## config.mk

```make
export PLATFORM = ihp-sg13g2
export DESIGN_NAME = memory_round_ctrl
export DESIGN_NICKNAME = d
export VERILOG_FILES = /design/src/rtl/mem_game_pkg.sv /design/src/rtl/memory_round_ctrl_lfsr16.sv /design/src/rtl/memory_round_ctrl.sv
export SDC_FILE = /design/constraint.sdc
export NUM_CORES = 1
export LEC_CHECK = 0
export BUFFER_PORTS_ARGS = -buffer_cell sg13g2_buf_2
export CELL_PAD_IN_SITES_DETAIL_PLACEMENT = 1
export CELL_PAD_IN_SITES_GLOBAL_PLACEMENT = 2
export CORE_ASPECT_RATIO = 1.5
export CORE_MARGIN = 17
export CORE_UTILIZATION = 38
export DETAILED_ROUTE_END_ITERATION = 10
export PLACE_DENSITY_LB_ADDON = 0.1
export SYNTH_ARGS = -nofsm -noshare
export SYNTH_HDL_FRONTEND = slang
export SYNTH_SLANG_ARGS = --single-unit
```

## constraint.sdc

```tcl
create_clock -name clk -period 2.5 [get_ports clk]
set_input_delay 0.25 -clock clk [delete_from_list [all_inputs] [get_ports clk]]
set_output_delay 0.25 -clock clk [all_outputs]
set_load 0.1 [all_outputs]
```

## src/rtl/mem_game_pkg.sv

```systemverilog
// Shared definitions for the pattern-memory game round controller.
//   state_t        : round controller FSM states
//   LVL_*          : one-hot level encodings from the level-select block
//   len_for_level  : pattern length for a one-hot level
//   onehot_valid   : true when exactly one bit of a 16-bit vector is set
package mem_game_pkg;

   typedef enum logic [2:0] {
      ST_IDLE     = 3'd0,
      ST_GEN      = 3'd1,
      ST_SHOW_ON  = 3'd2,
      ST_SHOW_OFF = 3'd3,
      ST_INPUT    = 3'd4,
      ST_JUDGE    = 3'd5,
      ST_GAP      = 3'd6,
      ST_DONE     = 3'd7
   } state_t;

   localparam logic [2:0] LVL_1 = 3'b001;
   localparam logic [2:0] LVL_2 = 3'b010;
   localparam logic [2:0] LVL_3 = 3'b100;

   // Level 1 plays a quarter of the full pattern, level 2 half, level 3 all.
   function automatic int len_for_level(input logic [2:0] level, input int max_len);
      int len;
      case (level)
         LVL_1:   len = max_len / 4;
         LVL_2:   len = max_len / 2;
         LVL_3:   len = max_len;
         default: len = 0;
      endcase
      return len;
   endfunction

   function automatic logic onehot_valid(input logic [15:0] v);
      return (v != 16'd0) && ((v & (v - 16'd1)) == 16'd0);
   endfunction

endpackage

```

## src/rtl/memory_round_ctrl_lfsr16.sv

```systemverilog
// Free-running 16-bit Galois LFSR (taps 16,14,13,11), stepping every cycle.
//   clk  : clock
//   rst  : active-low synchronous reset, loads SEED
//   rnd  : low OUT_W bits of the LFSR state
module lfsr16 #(
   parameter logic [15:0] SEED  = 16'hACE1,
   parameter int          OUT_W = 3
) (
   input  logic             clk,
   input  logic             rst,
   output logic [OUT_W-1:0] rnd
);

   logic [15:0] lfsr_r;

   // LFSR state: right-shifting Galois form, feedback mask 0xB400.
   always_ff @(posedge clk) begin
      if (!rst) begin
         lfsr_r <= SEED;
      end else begin
         lfsr_r <= {1'b0, lfsr_r[15:1]} ^ ({16{lfsr_r[0]}} & 16'hB400);
      end
   end

   assign rnd = lfsr_r[OUT_W-1:0];

endmodule

```

## src/rtl/memory_round_ctrl.sv

```systemverilog
// Round controller for the LED/button pattern-memory game.
// Generates a random pattern, plays it on the LEDs, checks button entries
// and keeps round/score counts until N_ROUNDS rounds have been played.
//   clk, rst        : clock, active-low synchronous reset
//   level, start    : one-hot level, sampled on the start pulse in IDLE/DONE
//   btn             : debounced single-cycle press pulses
//   led             : pattern playback / press echo
//   busy            : game in progress (not IDLE/DONE)
//   input_phase     : entries are accepted
//   round_win/lose  : one-cycle round result pulses
//   round_cnt/score : completed rounds / rounds won
//   game_end        : high in DONE
//   level_err       : one-cycle pulse on start with a non-one-hot level
module memory_round_ctrl
   import mem_game_pkg::*;
#(
   parameter int          N_BTN       = 8,
   parameter int          MAX_LEN     = 16,
   parameter int          N_ROUNDS    = 10,
   parameter int          ON_CYC      = 4,
   parameter int          OFF_CYC     = 2,
   parameter int          GAP_CYC     = 8,
   parameter int          TIMEOUT_CYC = 1024,
   parameter logic [15:0] SEED        = 16'hACE1
) (
   input  logic             clk,
   input  logic             rst,
   input  logic [2:0]       level,
   input  logic             start,
   input  logic [N_BTN-1:0] btn,
   output logic [N_BTN-1:0] led,
   output logic             busy,
   output logic             input_phase,
   output logic             round_win,
   output logic             round_lose,
   output logic [4:0]       round_cnt,
   output logic [4:0]       score,
   output logic             game_end,
   output logic             level_err
);

   localparam int IDX_W   = $clog2(N_BTN);
   localparam int PTR_W   = $clog2(MAX_LEN);
   localparam int T_A     = (ON_CYC > OFF_CYC) ? ON_CYC : OFF_CYC;
   localparam int T_B     = (T_A > GAP_CYC) ? T_A : GAP_CYC;
   localparam int TMR_MAX = (T_B > TIMEOUT_CYC) ? T_B : TIMEOUT_CYC;
   localparam int TMR_W   = $clog2(TMR_MAX + 1);

   state_t             state_r, state_nxt_s;
   logic [PTR_W-1:0]   idx_r, idx_nxt_s;
   logic [PTR_W-1:0]   last_r, last_nxt_s;
   logic [TMR_W-1:0]   tmr_r, tmr_nxt_s;
   logic [4:0]         rc_nxt_s, sc_nxt_s;
   logic               win_nxt_s, lose_nxt_s, lerr_nxt_s;
   logic               wr_en_s;
   logic [IDX_W-1:0]   rnd_s;
   logic [N_BTN-1:0]   exp_btn_s;
   logic [N_BTN-1:0]   led_nxt_s;
   logic [IDX_W-1:0]   pat_r [MAX_LEN];

   lfsr16 #(
      .SEED  (SEED),
      .OUT_W (IDX_W)
   ) u_lfsr (
      .clk (clk),
      .rst (rst),
      .rnd (rnd_s)
   );

   // The single button pattern that counts as the correct next entry.
   assign exp_btn_s = {{(N_BTN-1){1'b0}}, 1'b1} << pat_r[idx_r];

   // Next-state, index, timer and counter logic.
   // One timer serves the ON/OFF/GAP phases and the input timeout; it only
   // advances on idle input cycles, so a press always beats a timeout.
   always_comb begin
      state_nxt_s = state_r;
      idx_nxt_s   = idx_r;
      last_nxt_s  = last_r;
      tmr_nxt_s   = tmr_r;
      rc_nxt_s    = round_cnt;
      sc_nxt_s    = score;
      win_nxt_s   = 1'b0;
      lose_nxt_s  = 1'b0;
      lerr_nxt_s  = 1'b0;
      wr_en_s     = 1'b0;
      case (state_r)
         ST_IDLE, ST_DONE: begin
            if (start) begin
               if (onehot_valid(16'(level))) begin
                  rc_nxt_s    = 5'd0;
                  sc_nxt_s    = 5'd0;
                  last_nxt_s  = PTR_W'(len_for_level(level, MAX_LEN) - 1);
                  idx_nxt_s   = {PTR_W{1'b0}};
                  state_nxt_s = ST_GEN;
               end else begin
                  lerr_nxt_s  = 1'b1;
               end
            end else begin
               state_nxt_s = state_r;
            end
         end
         ST_GEN: begin
            wr_en_s = 1'b1;
            if (idx_r == last_r) begin
               idx_nxt_s   = {PTR_W{1'b0}};
               tmr_nxt_s   = {TMR_W{1'b0}};
               state_nxt_s = ST_SHOW_ON;
            end else begin
               idx_nxt_s   = idx_r + PTR_W'(1);
            end
         end
         ST_SHOW_ON: begin
            if (tmr_r == TMR_W'(ON_CYC - 1)) begin
               tmr_nxt_s   = {TMR_W{1'b0}};
               state_nxt_s = ST_SHOW_OFF;
            end else begin
               tmr_nxt_s   = tmr_r + TMR_W'(1);
            end
         end
         ST_SHOW_OFF: begin
            if (tmr_r == TMR_W'(OFF_CYC - 1)) begin
               tmr_nxt_s = {TMR_W{1'b0}};
               if (idx_r == last_r) begin
                  idx_nxt_s   = {PTR_W{1'b0}};
                  state_nxt_s = ST_INPUT;
               end else begin
                  idx_nxt_s   = idx_r + PTR_W'(1);
                  state_nxt_s = ST_SHOW_ON;
               end
            end else begin
               tmr_nxt_s = tmr_r + TMR_W'(1);
            end
         end
         ST_INPUT: begin
            if (btn == {N_BTN{1'b0}}) begin
               if (tmr_r == TMR_W'(TIMEOUT_CYC - 1)) begin
                  lose_nxt_s  = 1'b1;
                  rc_nxt_s    = round_cnt + 5'd1;
                  state_nxt_s = ST_JUDGE;
               end else begin
                  tmr_nxt_s   = tmr_r + TMR_W'(1);
               end
            end else if (btn == exp_btn_s) begin
               tmr_nxt_s = {TMR_W{1'b0}};
               if (idx_r == last_r) begin
                  win_nxt_s   = 1'b1;
                  rc_nxt_s    = round_cnt + 5'd1;
                  sc_nxt_s    = score + 5'd1;
                  state_nxt_s = ST_JUDGE;
               end else begin
                  idx_nxt_s   = idx_r + PTR_W'(1);
               end
            end else begin
               lose_nxt_s  = 1'b1;
               rc_nxt_s    = round_cnt + 5'd1;
               state_nxt_s = ST_JUDGE;
            end
         end
         ST_JUDGE: begin
            // Counters were updated on entry, so round_cnt is already the new count.
            tmr_nxt_s = {TMR_W{1'b0}};
            if (round_cnt == 5'(N_ROUNDS)) begin
               state_nxt_s = ST_DONE;
            end else begin
               state_nxt_s = ST_GAP;
            end
         end
         ST_GAP: begin
            if (tmr_r == TMR_W'(GAP_CYC - 1)) begin
               tmr_nxt_s   = {TMR_W{1'b0}};
               idx_nxt_s   = {PTR_W{1'b0}};
               state_nxt_s = ST_GEN;
            end else begin
               tmr_nxt_s   = tmr_r + TMR_W'(1);
            end
         end
         default: begin
            state_nxt_s = ST_IDLE;
         end
      endcase
   end

   // LED value for the state being entered; input echo is one cycle late.
   always_comb begin
      led_nxt_s = {N_BTN{1'b0}};
      case (state_nxt_s)
         ST_SHOW_ON: led_nxt_s = {{(N_BTN-1){1'b0}}, 1'b1} << pat_r[idx_nxt_s];
         ST_INPUT:   led_nxt_s = (state_r == ST_INPUT) ? btn : {N_BTN{1'b0}};
         default:    led_nxt_s = {N_BTN{1'b0}};
      endcase
   end

   // Pattern RAM: written only during GEN, never reset since GEN rewrites it.
   always_ff @(posedge clk) begin
      if (wr_en_s) begin
         pat_r[idx_r] <= rnd_s;
      end
   end

   // State, counters and registered outputs.
   always_ff @(posedge clk) begin
      if (!rst) begin
         state_r     <= ST_IDLE;
         idx_r       <= {PTR_W{1'b0}};
         last_r      <= {PTR_W{1'b0}};
         tmr_r       <= {TMR_W{1'b0}};
         round_cnt   <= 5'd0;
         score       <= 5'd0;
         led         <= {N_BTN{1'b0}};
         busy        <= 1'b0;
         input_phase <= 1'b0;
         round_win   <= 1'b0;
         round_lose  <= 1'b0;
         game_end    <= 1'b0;
         level_err   <= 1'b0;
      end else begin
         state_r     <= state_nxt_s;
         idx_r       <= idx_nxt_s;
         last_r      <= last_nxt_s;
         tmr_r       <= tmr_nxt_s;
         round_cnt   <= rc_nxt_s;
         score       <= sc_nxt_s;
         led         <= led_nxt_s;
         busy        <= (state_nxt_s != ST_IDLE) && (state_nxt_s != ST_DONE);
         input_phase <= (state_nxt_s == ST_INPUT);
         round_win   <= win_nxt_s;
         round_lose  <= lose_nxt_s;
         game_end    <= (state_nxt_s == ST_DONE);
         level_err   <= lerr_nxt_s;
      end
   end

endmodule

```

After elaboration in Yosys (flattened, before gate mapping) --
Memories as Yosys holds them, arrays and structs flattened. A register that Yosys moved wholly into a read port is not among the register bits. Cells that the tools add are included.
Operators by class: $add $sub $neg 6, equal/unequal tests 31, shifts and indexed selects 2, multiplexer cells 56, bitwise operators 5, reductions and logical operators 17
Operators by type and width (count):
- 11-bit 2-to-1 mux | 7
- 11-bit case mux with 6 select lines | 1
- 4-bit 2-to-1 mux | 12
- 5-bit 2-to-1 mux | 9
- 3-bit 2-to-1 mux | 11
- 3-bit == test (second input constant) | 7
- 3-bit case mux with 7 select lines | 1
- 4-bit case mux with 5 select lines | 1
- 5-bit case mux with 2 select lines | 2
- 3-bit by 16-bit AND with 16-bit output | 1
- 16-bit logical NOT | 1
- 8-bit case mux with 2 select lines | 1
- 1-bit by 3-bit << shifter with 8-bit output (first input constant) | 2
- 15-bit by 16-bit bitwise XOR with 16-bit output | 1
- 3-bit by 2-bit == test with 1-bit output (second input constant) | 4
- 2-bit != test (second input constant) | 6
- 3-bit != test (second input constant) | 4
- 4-bit case mux with 3 select lines | 1
- 11-bit by 1-bit adder with 11-bit output (second input constant) | 1
- 11-bit by 1-bit == test with 1-bit output (second input constant) | 1
- 11-bit by 10-bit == test with 1-bit output (second input constant) | 1
- 11-bit by 2-bit == test with 1-bit output (second input constant) | 1
- 11-bit by 3-bit == test with 1-bit output (second input constant) | 1
- 5-bit by 1-bit adder with 5-bit output (second input constant) | 2
- other kinds (24) | 38
Storage, ports and cells: register bits 62, memory bits (writable) 48, bits of input ports 14, output and inout bits 24, logic and storage cells 132, memories 1
Memories:
- pat_r | words 16, width 3, read ports 2, clocked after memory_dff 1, wr ports 1, RTL line memory_round_ctrl.sv:59 | logic [IDX_W-1:0] pat_r [MAX_LEN];

Logic depth before layout (Yosys ltp) --
Gate-level depths: netlist of run 1. An unclocked memory read counts as a cell.
word-level depth 10, gate-level depth with buffers 19, depth with buffers taken out 12

By module --
A second synthesis of run 1 with hierarchy kept.
Second synthesis, totals: cells, all modules 637, area total of the unflattened synthesis 11583.8 µm²
By module, submodules not included:
- memory_round_ctrl | instances 1, cells each 597, area each 10562.3 µm²
- lfsr16 | instances 1, cells each 40, area each 1021.5 µm²

Worst setup path before layout of run 1 --
OpenSTA, ideal clock, no wires.
path kind reg2reg, start reg idx_r[1], end reg led[3], setup time 127 ps, arrival time 2423 ps, setup slack -50 ps, stages on the path, launching flop included 18, path buffers 5, period minus slack after synthesis 2550 ps, cell sequence dfrbpq_1 buf_8 buf_16 mux4_1 mux2_1 mux2_1 buf_4 or4_1 and4_2 nor4_2 a221oi_1 buf_4 nor2_2 mux4_1 mux4_1 or4_1 buf_4 o21ai_1
Between the ends: cells in the longest elaborated chain, start to end 8, elaborated cells between the ends (all ways) 23, classes of those cells add/sub (1); eq/ne (3); shift (1); mux (17); memory (1)
RTL lines:
- start, declared | RTL line memory_round_ctrl.sv:50 | logic [PTR_W-1:0] idx_r, idx_nxt_s;
- start signal, assigned | RTL line memory_round_ctrl.sv:205 | idx_r <= {PTR_W{1'b0}};
- start signal, assigned | RTL line memory_round_ctrl.sv:219 | idx_r <= idx_nxt_s;
- 4-bit by 1-bit adder with 4-bit output or 4-bit == test (tied branches)
- 4-bit 2-to-1 mux | RTL line memory_round_ctrl.sv:146 | if (idx_r == last_r) begin
- 4-bit 2-to-1 mux | RTL line memory_round_ctrl.sv:144 | end else if (btn == exp_btn_s) begin
- 4-bit 2-to-1 mux | RTL line memory_round_ctrl.sv:136 | if (btn == {N_BTN{1'b0}}) begin
- 4-bit case mux with 5 select lines | RTL line memory_round_ctrl.sv:87 | case (state_r)
- memory read 16 x 3 bit
- 1-bit by 3-bit << shifter with 8-bit output | RTL line memory_round_ctrl.sv:188 | ST_SHOW_ON: led_nxt_s = {{(N_BTN-1){1'b0}}, 1'b1} << pat_r[idx_nxt_s];
- 8-bit case mux with 2 select lines (*) | RTL line memory_round_ctrl.sv:187 | case (state_nxt_s)
- end signal, assigned | RTL line memory_round_ctrl.sv:210 | led <= {N_BTN{1'b0}};
- end signal, assigned | RTL line memory_round_ctrl.sv:224 | led <= led_nxt_s;
- end, declared | RTL line memory_round_ctrl.sv:31 | output logic [N_BTN-1:0] led,
Mark *: on every way between the ends. The rest lies on a longest branch, timed or not. A chain may end at the register's enable or synchronous reset.

Final worst setup path of run 1 --
start reg idx_r[1], end reg led[1]
The elaborated chain is that of the path after synthesis.

==> metrics.md, run 1 <==
| Metric | Value |
|---|---|
| Core Box Area | 30,300 sq um |
| Final Wtd Congestion | 0.509 |
| Final setup margin | -175 ps |
| Antenna violations before repair | 0 |
| Post-Syn Instances | 672 |
| Filler Cell Count | 2,123 |
| Predominant post-synthesis flop cell | dfrbpq_1 |
| Wire per inst | 30.3 um |
| Synth top area share | 45.4% |
| Final Hold Vio Count | 0 |
| Mean area per synthesized cell | 17.5 sq um |
| 1st-iter DRT viols | 388 |
| Drt pass-1 iters | 5 |
| Tcrit/Tclk final | 107% |
| Synth unique cells | 38 |
| Slew of the pin with the lowest slew margin | 503 ps |
| Pwr Density | 299 nW/um^2 |
| Endpoints failing setup | 9 |
| Startpoint types | flop |
| Final net count | 979 |
| Die extent in y | 249 um |
| Netlist Area Pre-Place | 11,800 sq um |
| TritonCTS Sinks | 109 |
| Sequential fraction of the synthesis area | 45.4% |
| Insertion delay to the later sink of the worst-skew pair | 300 ps |
| Cell row count | 56 |
| Initial core utilization | 38.8% |
| HP Class | input pin to flop |
| Vias in the first global route | 5,962 |
| Area of the multi-input gates | 5740 sq um |
| Worst EP required | 2660 ps |
| Cell Count, Final, Fillers Out | 966 |
| WS Path Type | flop to flop |
| Slew headroom | 80.0% |
| TAP cells | 0 |
| Largest net degree at the start of global routing | 17 |
| Final Routed Wirelength | 29,300 um |
| Num CTS Buffers | 17 |
| Hold WS | 129 ps |
| Hpwl dp | 23,800 um |
| RSZ-0062 raised after global routing | yes |
| Yosys warnings | 1 |
| Design Power | 4.38 mW |
| Yosys reg bits | 109 |
| Sequential cell area | 5340 sq um |
| Ant. Diodes | 0 |
| Lkg Pwr | 957 nW |
| Worst Min Path Start | level[0] |
| Share of layout cells above drive strength 1 | 12.8% |
| Most frequent cells in the layout | 138 x buf_1, 109 x tiehi, 108 x dfrbpq_1, 67 x nand2_1, 60 x buf_2 |
| Cts hold-fix bufs | 0 |
| Slew Viols, Final | 0 |
| Dpl cells | 922 |
| Die X | 178 um |
| TritonCTS clock tree | done |
| F_max | 374 MHz |
| Number of max-fanout violations in the final report | 1 |
| Die area | 44,300 sq um |
| Post-route DRC | 0 |
| CP startpoint | idx_r[1]$_SDFF_PN0_ |
| Crit-path max FO | 5 |
| Top cells by area, synth | dfrbpq_1 45%, mux2_1 8.9%, mux4_1 6.2% |
| Max Root-Sink Buffers | 2 |
| First-pass GRT wire length | 44,500 um |
| Root buf cell | buf_8 |
| Final Critical Period | 2680 ps |
| R2r startpoint | idx_r[1]$_SDFF_PN0_ |
| I/O pin cnt | 38 |
| Status | complete, but fails checks |
| Pre-CTS setup slack | -265 ps |
| VDD IR max | 2.43 mV |
| IO buf count | 37 |
| Most common cell after layout, fill and taps aside | buf_1 |
| DRT antenna net count | 0 |
| H-tree depth | 4 |
| Worst EP arrival | 2840 ps |
| Dpl cell area | 13,600 sq um |
| Crit end category | flop |
| Worst Skew | 4.98 ps |
| Failing checks | max-fanout violations, negative setup slack |
| Max_cap viols | 0 |
| Area Growth Syn to Fin | 24.6% |
| CTS clock-pin slew for the worst setup and hold paths | 30 ps |
| GRT Residual Overflow | 0 |
| Vias per cell | 6.10 |
| Leading area contributor after synthesis | dfrbpq_1 |
| Final instance area | 14,700 sq um |
| Vias | 5,894 |
| GRT Util Overall | 8.99% |
## registers in the layout, indices dropped and copies added (netlist names), 4 cells and up
| signal | cells |
|---|---|
| pat_r | 48 |
| u_lfsr.lfsr_r | 16 |
| tmr_r | 11 |
| led | 8 |
| round_cnt | 5 |
| score | 5 |
| idx_r | 4 |
## critical path: stages (launching register included)
cell and delay (ps):
dfrbpq_2 210, buf_8 100, mux4_1 290, mux4_1 270
nor2_2 80, nand3b_1 120, buf_1 100, nand4_1 80
buf_1 90, nand2_2 70, o21ai_1 130, buf_1 110
nand2_2 100, buf_1 100, mux4_1 120, mux4_1 230
or4_1 240, o21ai_1 120
## synthesized netlist by cell type, drive strengths merged, types with 8 or more instances
cell      n
a22oi    31
xnor2    11
nor3     17
nand2    71
o21ai    55
mux4     19
inv      22
nor2b    15
nor2     52
nand2b   16
mux2     58
a221oi   12
and2     20
dfrbpq  109
buf      51
nor4      8
a21oi    51
nand3    16
## per-layer routing
layer   wire length [um]  vias to the layer above  GRT usage [%]
Metal5                 0                        -              0
Metal4              1600                        0           1.01
Metal3             10000                      193           10.8
Metal2             17700                     2713           25.9
Metal1                 -                     2988              -
## worst paths after layout
| path | end | slack, ps | cells after the start |
|---|---|---|---|
| setup / recovery | led[1]$_SDFF_PN0_ | -180 | 17 |
| hold / removal | last_r[2]$_SDFFE_PN0P_ | 130 | 2 |
| hold reg to reg | u_lfsr.lfsr_r[2]$_SDFF_PN0_ | 260 | 1 |
| setup reg to reg | led[1]$_SDFF_PN0_ | -180 | 17 |
## cell type report
type                            count  area share (%)
Multi-Input combinational cell    489            39.1
Sequential cell                   109            36.5
Timing Repair Buffer              217            12.9
Tie cell                          109            5.40
Clock buffer                       17            5.11
Inverter                           22           0.842
Clock inverter                      3           0.111
## where the power goes
group          total, mW  internal, mW  switching, mW
Combinational      0.474         0.201          0.274
Clock               1.48         0.961          0.521
Sequential          2.43          2.41         0.0172
Total               4.38          3.57          0.812
## cell families after synthesis
| logic type | Yosys count | synth area share (%) |
|---|---|---|
| AO/OA/AOI/OAI | 155 | 13.2 |
| XOR/XNOR | 15 | 1.85 |
| AND/OR/NAND/NOR | 242 | 18.0 |
| other | 1 | 0.0617 |
| multiplexers | 77 | 15.1 |
| flip-flops | 109 | 45.4 |
| buffers and inverters | 73 | 6.40 |
## timing repair
action                                  4_1_cts  5_1_grt
setup buffers                                11       13
pin swaps                                    11       13
endpoints found under the setup margin       14       24
resized for setup                            11       20
## stage by stage
step                      setup TNS, ps  util, %
final                             -1230     48.4
after global routing              -3690     48.4
after CTS                         -1250     47.8
after detailed placement          -2130     44.9
after global placement             -828     44.9
after floorplan                   -40.3        -
Note: power is estimated with default switching activity, not from simulation.
==> run 2, diff against run 1 <==
ABC_AREA = 1   (was unset)
CORE_UTILIZATION = 36   (was 38)
CTS_BUF_LIST = sg13g2_buf_8   (was unset)
==> metrics.md, run 2 <==
| Metric | Value |
|---|---|
| Status | complete, but fails checks |
| Failing checks | max-fanout violations, negative setup slack |
| Slew headroom | 88.3% |
| Tcrit/Tclk final | 113% |
| Vias | 6,525 |
| Wire length on Metal2 | 17,000 um |
| Slew of the pin with the lowest slew margin | 294 ps |
| Synth top cells by count | 202 x nand2_1, 109 x dfrbpq_1, 105 x nand3_1, 102 x inv_1, 75 x nor2_1 |
| Synth top area share | 43.7% |
| Crit end category | flop |
| Final Wtd Congestion | 0.498 |
| Vias per cell | 5.27 |
| Post-route DRC | 0 |
| Die X | 184 um |
| Most used cell, CP | nand2_2 |
| DRT antenna net count | 0 |
| Drt pass-1 iters | 5 |
| I/O pin cnt | 38 |
| Most frequent cells in the layout | 169 x nand2_1, 151 x buf_1, 109 x tiehi, 107 x dfrbpq_1, 105 x nand3_1 |
| Final Routed Wirelength | 29,500 um |
| WS Path Type | flop to flop |
| Sequential fraction of the synthesis area | 43.7% |
| Worst Skew | 6.98 ps |
| Design Power | 3.80 mW |
| Sequential cell area | 5340 sq um |
| 1st-iter DRT viols | 340 |
| Leading area contributor after synthesis | dfrbpq_1 |
| Final Critical Period | 2830 ps |
| Yosys warnings | 1 |
| Share of layout cells above drive strength 1 | 20.3% |
| Die extent in y | 260 um |
| Largest regs | pat_r: 48 flops, u_lfsr.lfsr_r: 16 flops, tmr_r: 11 flops |
| Hpwl dp | 24,300 um |
| Area of the multi-input gates | 5810 sq um |
| Final Hold Vio Count | 0 |
| GRT Util Overall | 8.48% |
| First-pass GRT wire length | 46,100 um |
| RSZ-0062 raised after global routing | yes |
| Predominant post-synthesis flop cell | dfrbpq_1 |
| IO buf count | 37 |
| Metal3 wire length | 10,800 um |
| Wire per inst | 23.8 um |
| Count leader, synth | nand2_1 |
| Final instance area | 15,300 sq um |
| H-tree depth | 4 |
| Synth unique cells | 33 |
| Num CTS Buffers | 17 |
| Cell row count | 59 |
| Vias in the first global route | 6,919 |
| Slew Viols, Final | 0 |
| Final setup margin | -327 ps |
| VDD IR max | 4.64 mV |
| Root buf cell | buf_8 |
| Ant. Diodes | 0 |
| TritonCTS clock tree | done |
| Netlist Area Pre-Place | 12,200 sq um |
| Startpoint types | flop |
| Most common cell after layout, fill and taps aside | nand2_1 |
| HP Class | input pin to flop |
| F_max | 354 MHz |
| Top cells by area, synth | dfrbpq_1 44%, nand2_1 12%, nand3_1 7.8% |
| Worst EP required | 2620 ps |
| Final net count | 1,252 |
| Area Growth Syn to Fin | 24.9% |
| Dpl cell area | 14,200 sq um |
| TritonCTS Sinks | 109 |
| Max_cap viols | 0 |
| CTS clock-pin slew for the worst setup and hold paths | 40 ps |
| Endpoints failing setup | 12 |
| Largest net degree at the start of global routing | 17 |
| Routed wl Metal4 | 1630 um |
| Antenna violations before repair | 0 |
| Die area | 47,900 sq um |
| GRT Residual Overflow | 0 |
| TAP cells | 0 |
| Biggest register | pat_r |
| Mean area per synthesized cell | 13.4 sq um |
| Yosys reg bits | 109 |
| Lkg Pwr | 1080 nW |
| Worst EP arrival | 2940 ps |
| Slowest stage delay, CP | 230 ps |
| Number of max-fanout violations in the final report | 1 |
| Initial core utilization | 36.6% |
| Insertion delay to the later sink of the worst-skew pair | 240 ps |
| Largest register FFs | 48 |
| Pwr Density | 249 nW/um^2 |
| Cts hold-fix bufs | 0 |
| CP max-delay cell | dfrbpq_2 |
| Core Box Area | 33,400 sq um |
| Post-Syn Instances | 913 |
| Final Util | 45.7% |
| Max Root-Sink Buffers | 2 |
| Filler Cell Count | 2,531 |
| Crit-path max FO | 7 |
==> run 2: per-layer routing <==
layer,track usage [%],part of all wire (%)
Metal2,23.3,58
Metal3,11.6,37
Metal4,0.172,5.5
Metal5,0,0.21
==> run 2: path summary, 6_finish.rpt <==
path | from | endpoint | slack (ps) | depth (start not counted)
hold / removal | btn[4] | led[4]$_SDFF_PN0_ | 200 | 3
setup reg to reg | idx_r[1]$_SDFF_PN0_ | led[4]$_SDFF_PN0_ | -330 | 30
setup / recovery | idx_r[1]$_SDFF_PN0_ | led[4]$_SDFF_PN0_ | -330 | 30
hold reg to reg | u_lfsr.lfsr_r[10]$_SDFF_PN1_ | u_lfsr.lfsr_r[9]$_SDFF_PN0_ | 260 | 2
==> run 2: cell families (layout without fill, tap and decap cells) <==
| kind of cell | Yosys count | in the layout | share of synthesized area, % |
|---|---|---|---|
| flip-flops | 109 | 109 | 43.7 |
| other | 1 | 109 | 0.0593 |
| AND/OR/NAND/NOR | 532 | 532 | 37.0 |
| XOR/XNOR | 5 | 5 | 0.593 |
| buffers and inverters | 158 | 376 | 10.4 |
| AO/OA/AOI/OAI | 108 | 108 | 8.26 |
==> run 2: cell type report <==
cell class | count | area share [%]
clock buffer | 17 | 2.63
clock inverter | 3 | 0.107
inverter | 111 | 4.28
multi-input combinational | 645 | 38.0
sequential | 109 | 35.0
tie | 109 | 5.18
timing repair buffer | 245 | 14.8
==> run 2: through the flow <==
| step | hold WS, ps | instances | TNS [ps] | worst slack, ps |
|---|---|---|---|---|
| final | 199 | 1239 | -2550 | -327 |
| after global routing | 177 | 1239 | -5290 | -491 |
| after CTS | 181 | 1234 | -3480 | -241 |
| after detailed placement | 250 | 1185 | -2810 | -384 |
| after global placement | 244 | 1185 | -2490 | -338 |
| after floorplan | 241 | 1021 | 0 | 220 |
==> run 2: power by group <==
group / total, mW / switching [mW] / internal [mW]
Combinational: 0.444 / 0.278 / 0.165
Sequential: 2.42 / 0.0184 / 2.40
Clock: 0.938 / 0.437 / 0.500
Total: 3.80 / 0.733 / 3.07
==> run 2: critical path, delay by kind of cell (launching register included) <==
family	cells	cell delay [ps]
flops	1	230
compound gates	2	180
simple gates	19	1520
buf+inv	9	780
==> run 2: what timing repair did <==
action / in CTS / in global routing
setup buffers: 30 / 18
resized for setup: 54 / 45
pin swaps: 40 / 35
endpoints found under the setup margin: 11 / 31
==> run 3, diff against run 2 <==
CORE_UTILIZATION = 40   (was 36)
clock period = 2.7 ns   (was 2.5 ns; I/O delays follow)
==> metrics.md, run 3 (synthesized netlist as in run 2, its figures left out) <==
| Metric | Value |
|---|---|
| Die X | 177 um |
| TAP cells | 0 |
| Vias in the first global route | 6,584 |
| Area Growth Syn to Fin | 18.1% |
| Most used cell, CP | nand2_2 |
| CP startpoint | idx_r[0]$_SDFF_PN0_ |
| Final net count | 1,163 |
| Share of layout cells above drive strength 1 | 17.8% |
| Crit end category | flop |
| Die area | 43,900 sq um |
| HP Class | input pin to flop |
| Post-route DRC | 0 |
| Hpwl dp | 24,000 um |
| Drt pass-1 iters | 4 |
| GRT Util Overall | 9.29% |
| Failing checks | max-fanout violations, negative setup slack |
| Worst EP required | 2810 ps |
| Most frequent cells in the layout | 186 x nand2_1, 109 x tiehi, 107 x dfrbpq_1, 105 x nand3_1, 104 x inv_1 |
| R2r endpoint | led[1]$_SDFF_PN0_ |
| Core Box Area | 30,100 sq um |
| CP delay by family, top | simple AND/OR/NAND/NOR gates |
| Worst r2r path cells | 31 |
| TritonCTS Sinks | 109 |
| Hold endpoint | level_err$_SDFF_PN0_ |
| Worst Min Path Start | start |
| Wire per inst | 25.7 um |
| Final Critical Period | 2720 ps |
| CTS clock-pin slew for the worst setup and hold paths | 40 ps |
| RSZ-0062 raised after global routing | yes |
| Largest net degree at the start of global routing | 17 |
| Num CTS Buffers | 17 |
| F_max | 368 MHz |
| Worst EP arrival | 2830 ps |
| Final Routed Wirelength | 29,600 um |
| CP max-delay cell | dfrbpq_2 |
| Final setup margin | -20.8 ps |
| Slowest stage delay, CP | 240 ps |
| Slew headroom | 84.6% |
| Root buf cell | buf_8 |
| Ant. Diodes | 0 |
| Crit-path max FO | 7 |
| Dpl cell area | 13,500 sq um |
| Lkg Pwr | 923 nW |
| Final Hold Vio Count | 0 |
| Largest register FFs | 48 |
| Pwr Density | 243 nW/um^2 |
| Worst Skew | 7.18 ps |
| Final instance area | 14,400 sq um |
| Tcrit/Tclk final | 101% |
| DRT antenna net count | 0 |
| Startpoint types | flop |
| WS Path Type | flop to flop |
| Largest regs | pat_r: 48 flops, u_lfsr.lfsr_r: 16 flops, tmr_r: 11 flops |
| Endpoints failing setup | 7 |
| Cell row count | 56 |
| Vias | 6,376 |
| Biggest register | pat_r |
| Slew of the pin with the lowest slew margin | 386 ps |
| Number of max-fanout violations in the final report | 1 |
| TritonCTS clock tree | done |
| VDD IR max | 6.16 mV |
| Sequential cell area | 5340 sq um |
| Final Util | 48.0% |
| 1st-iter DRT viols | 405 |
| Final Wtd Congestion | 0.509 |
| Max_cap viols | 0 |
| Area of the multi-input gates | 5720 sq um |
| Initial core utilization | 40.7% |
| Filler Cell Count | 2,274 |
| First-pass GRT wire length | 45,600 um |
| GRT Residual Overflow | 0 |
| H-tree depth | 4 |
| IO buf count | 37 |
| Insertion delay to the later sink of the worst-skew pair | 240 ps |
| Hold WS | 221 ps |
| Post-route setup TNS | -95.6 ps |
| Cts hold-fix bufs | 0 |
| Buf/Inv on CP | 6 |
| Slew Viols, Final | 0 |
| Hold depth | 3 |
| Die extent in y | 248 um |
| Most common cell after layout, fill and taps aside | nand2_1 |
| Antenna violations before repair | 0 |
| Setup slack, reg-to-reg | -20 ps |
| Max Root-Sink Buffers | 2 |
| Status | complete, but fails checks |
| R2r startpoint | idx_r[0]$_SDFF_PN0_ |
| I/O pin cnt | 38 |
| Vias per cell | 5.54 |
[run 3: changes by cell type in the layout (fill, tap and decap cells not counted), moves of 4 or more]
cell,before,now
buf_1,151,81
nand2_1,169,186
nand2_2,63,46
buf_2,66,56
inv_1,97,104
buf_4,10,4
inv_2,12,6
buf_8,35,31
[run 3: area by class of cell]
cell class                 instances  share of cell area, %
timing repair buffer             156                   10.6
clock inverter                     3                  0.113
multi-input combinational        645                   39.6
inverter                         111                   4.41
tie                              109                   5.48
clock buffer                      17                   2.78
sequential                       109                   37.0
[run 3: worst register-to-register path, delay by kind of cell, from the launching register on]
kind | cells | stage delay [ps]
AND/OR/NAND/NOR | 24 | 1770
buffers and inverters | 6 | 530
AO/OA/AOI/OAI | 1 | 60
flip-flops | 1 | 240
[run 3: worst max path at each step]
stage                                   end  cells past startpoint
after detailed placement  led[6]$_SDFF_PN0_                     28
after floorplan           led[5]$_SDFF_PN0_                     28
after CTS                 led[0]$_SDFF_PN0_                     30
final                     led[1]$_SDFF_PN0_                     31
after global placement    led[5]$_SDFF_PN0_                     28
after global routing      led[6]$_SDFF_PN0_                     32
[run 3: metal layers]
| metal | GRT usage (%) | vias to the layer above | wire, um |
|---|---|---|---|
| Metal1 | - | 3343 | - |
| Metal5 | 0 | - | 0 |
| Metal4 | 0.507 | 0 | 1280 |
| Metal3 | 11.8 | 114 | 10500 |
| Metal2 | 26.4 | 2919 | 17800 |
[run 3: per-stage QoR]
step,cells,setup slack [ps],total power [mW]
floorplan,1021,420,2.50
global placement,1102,-170,2.60
detailed placement,1102,-159,2.60
CTS,1138,-6.52,3.52
global route,1150,-285,3.63
finish,1150,-20.8,3.51
[run 3: what timing repair did]
| action | 4_1_cts | 5_1_grt |
|---|---|---|
| pin swaps | 31 | 22 |
| setup endpoints to repair | 8 | 24 |
| setup buffers | 16 | 31 |
| resized for setup | 33 | 28 |
[run 3: power breakdown]
group          total [mW]  switching [mW]  internal (mW)
clock               0.902           0.438          0.464
combinational       0.367           0.239          0.128
sequential           2.24          0.0179           2.22
total                3.51           0.694           2.81
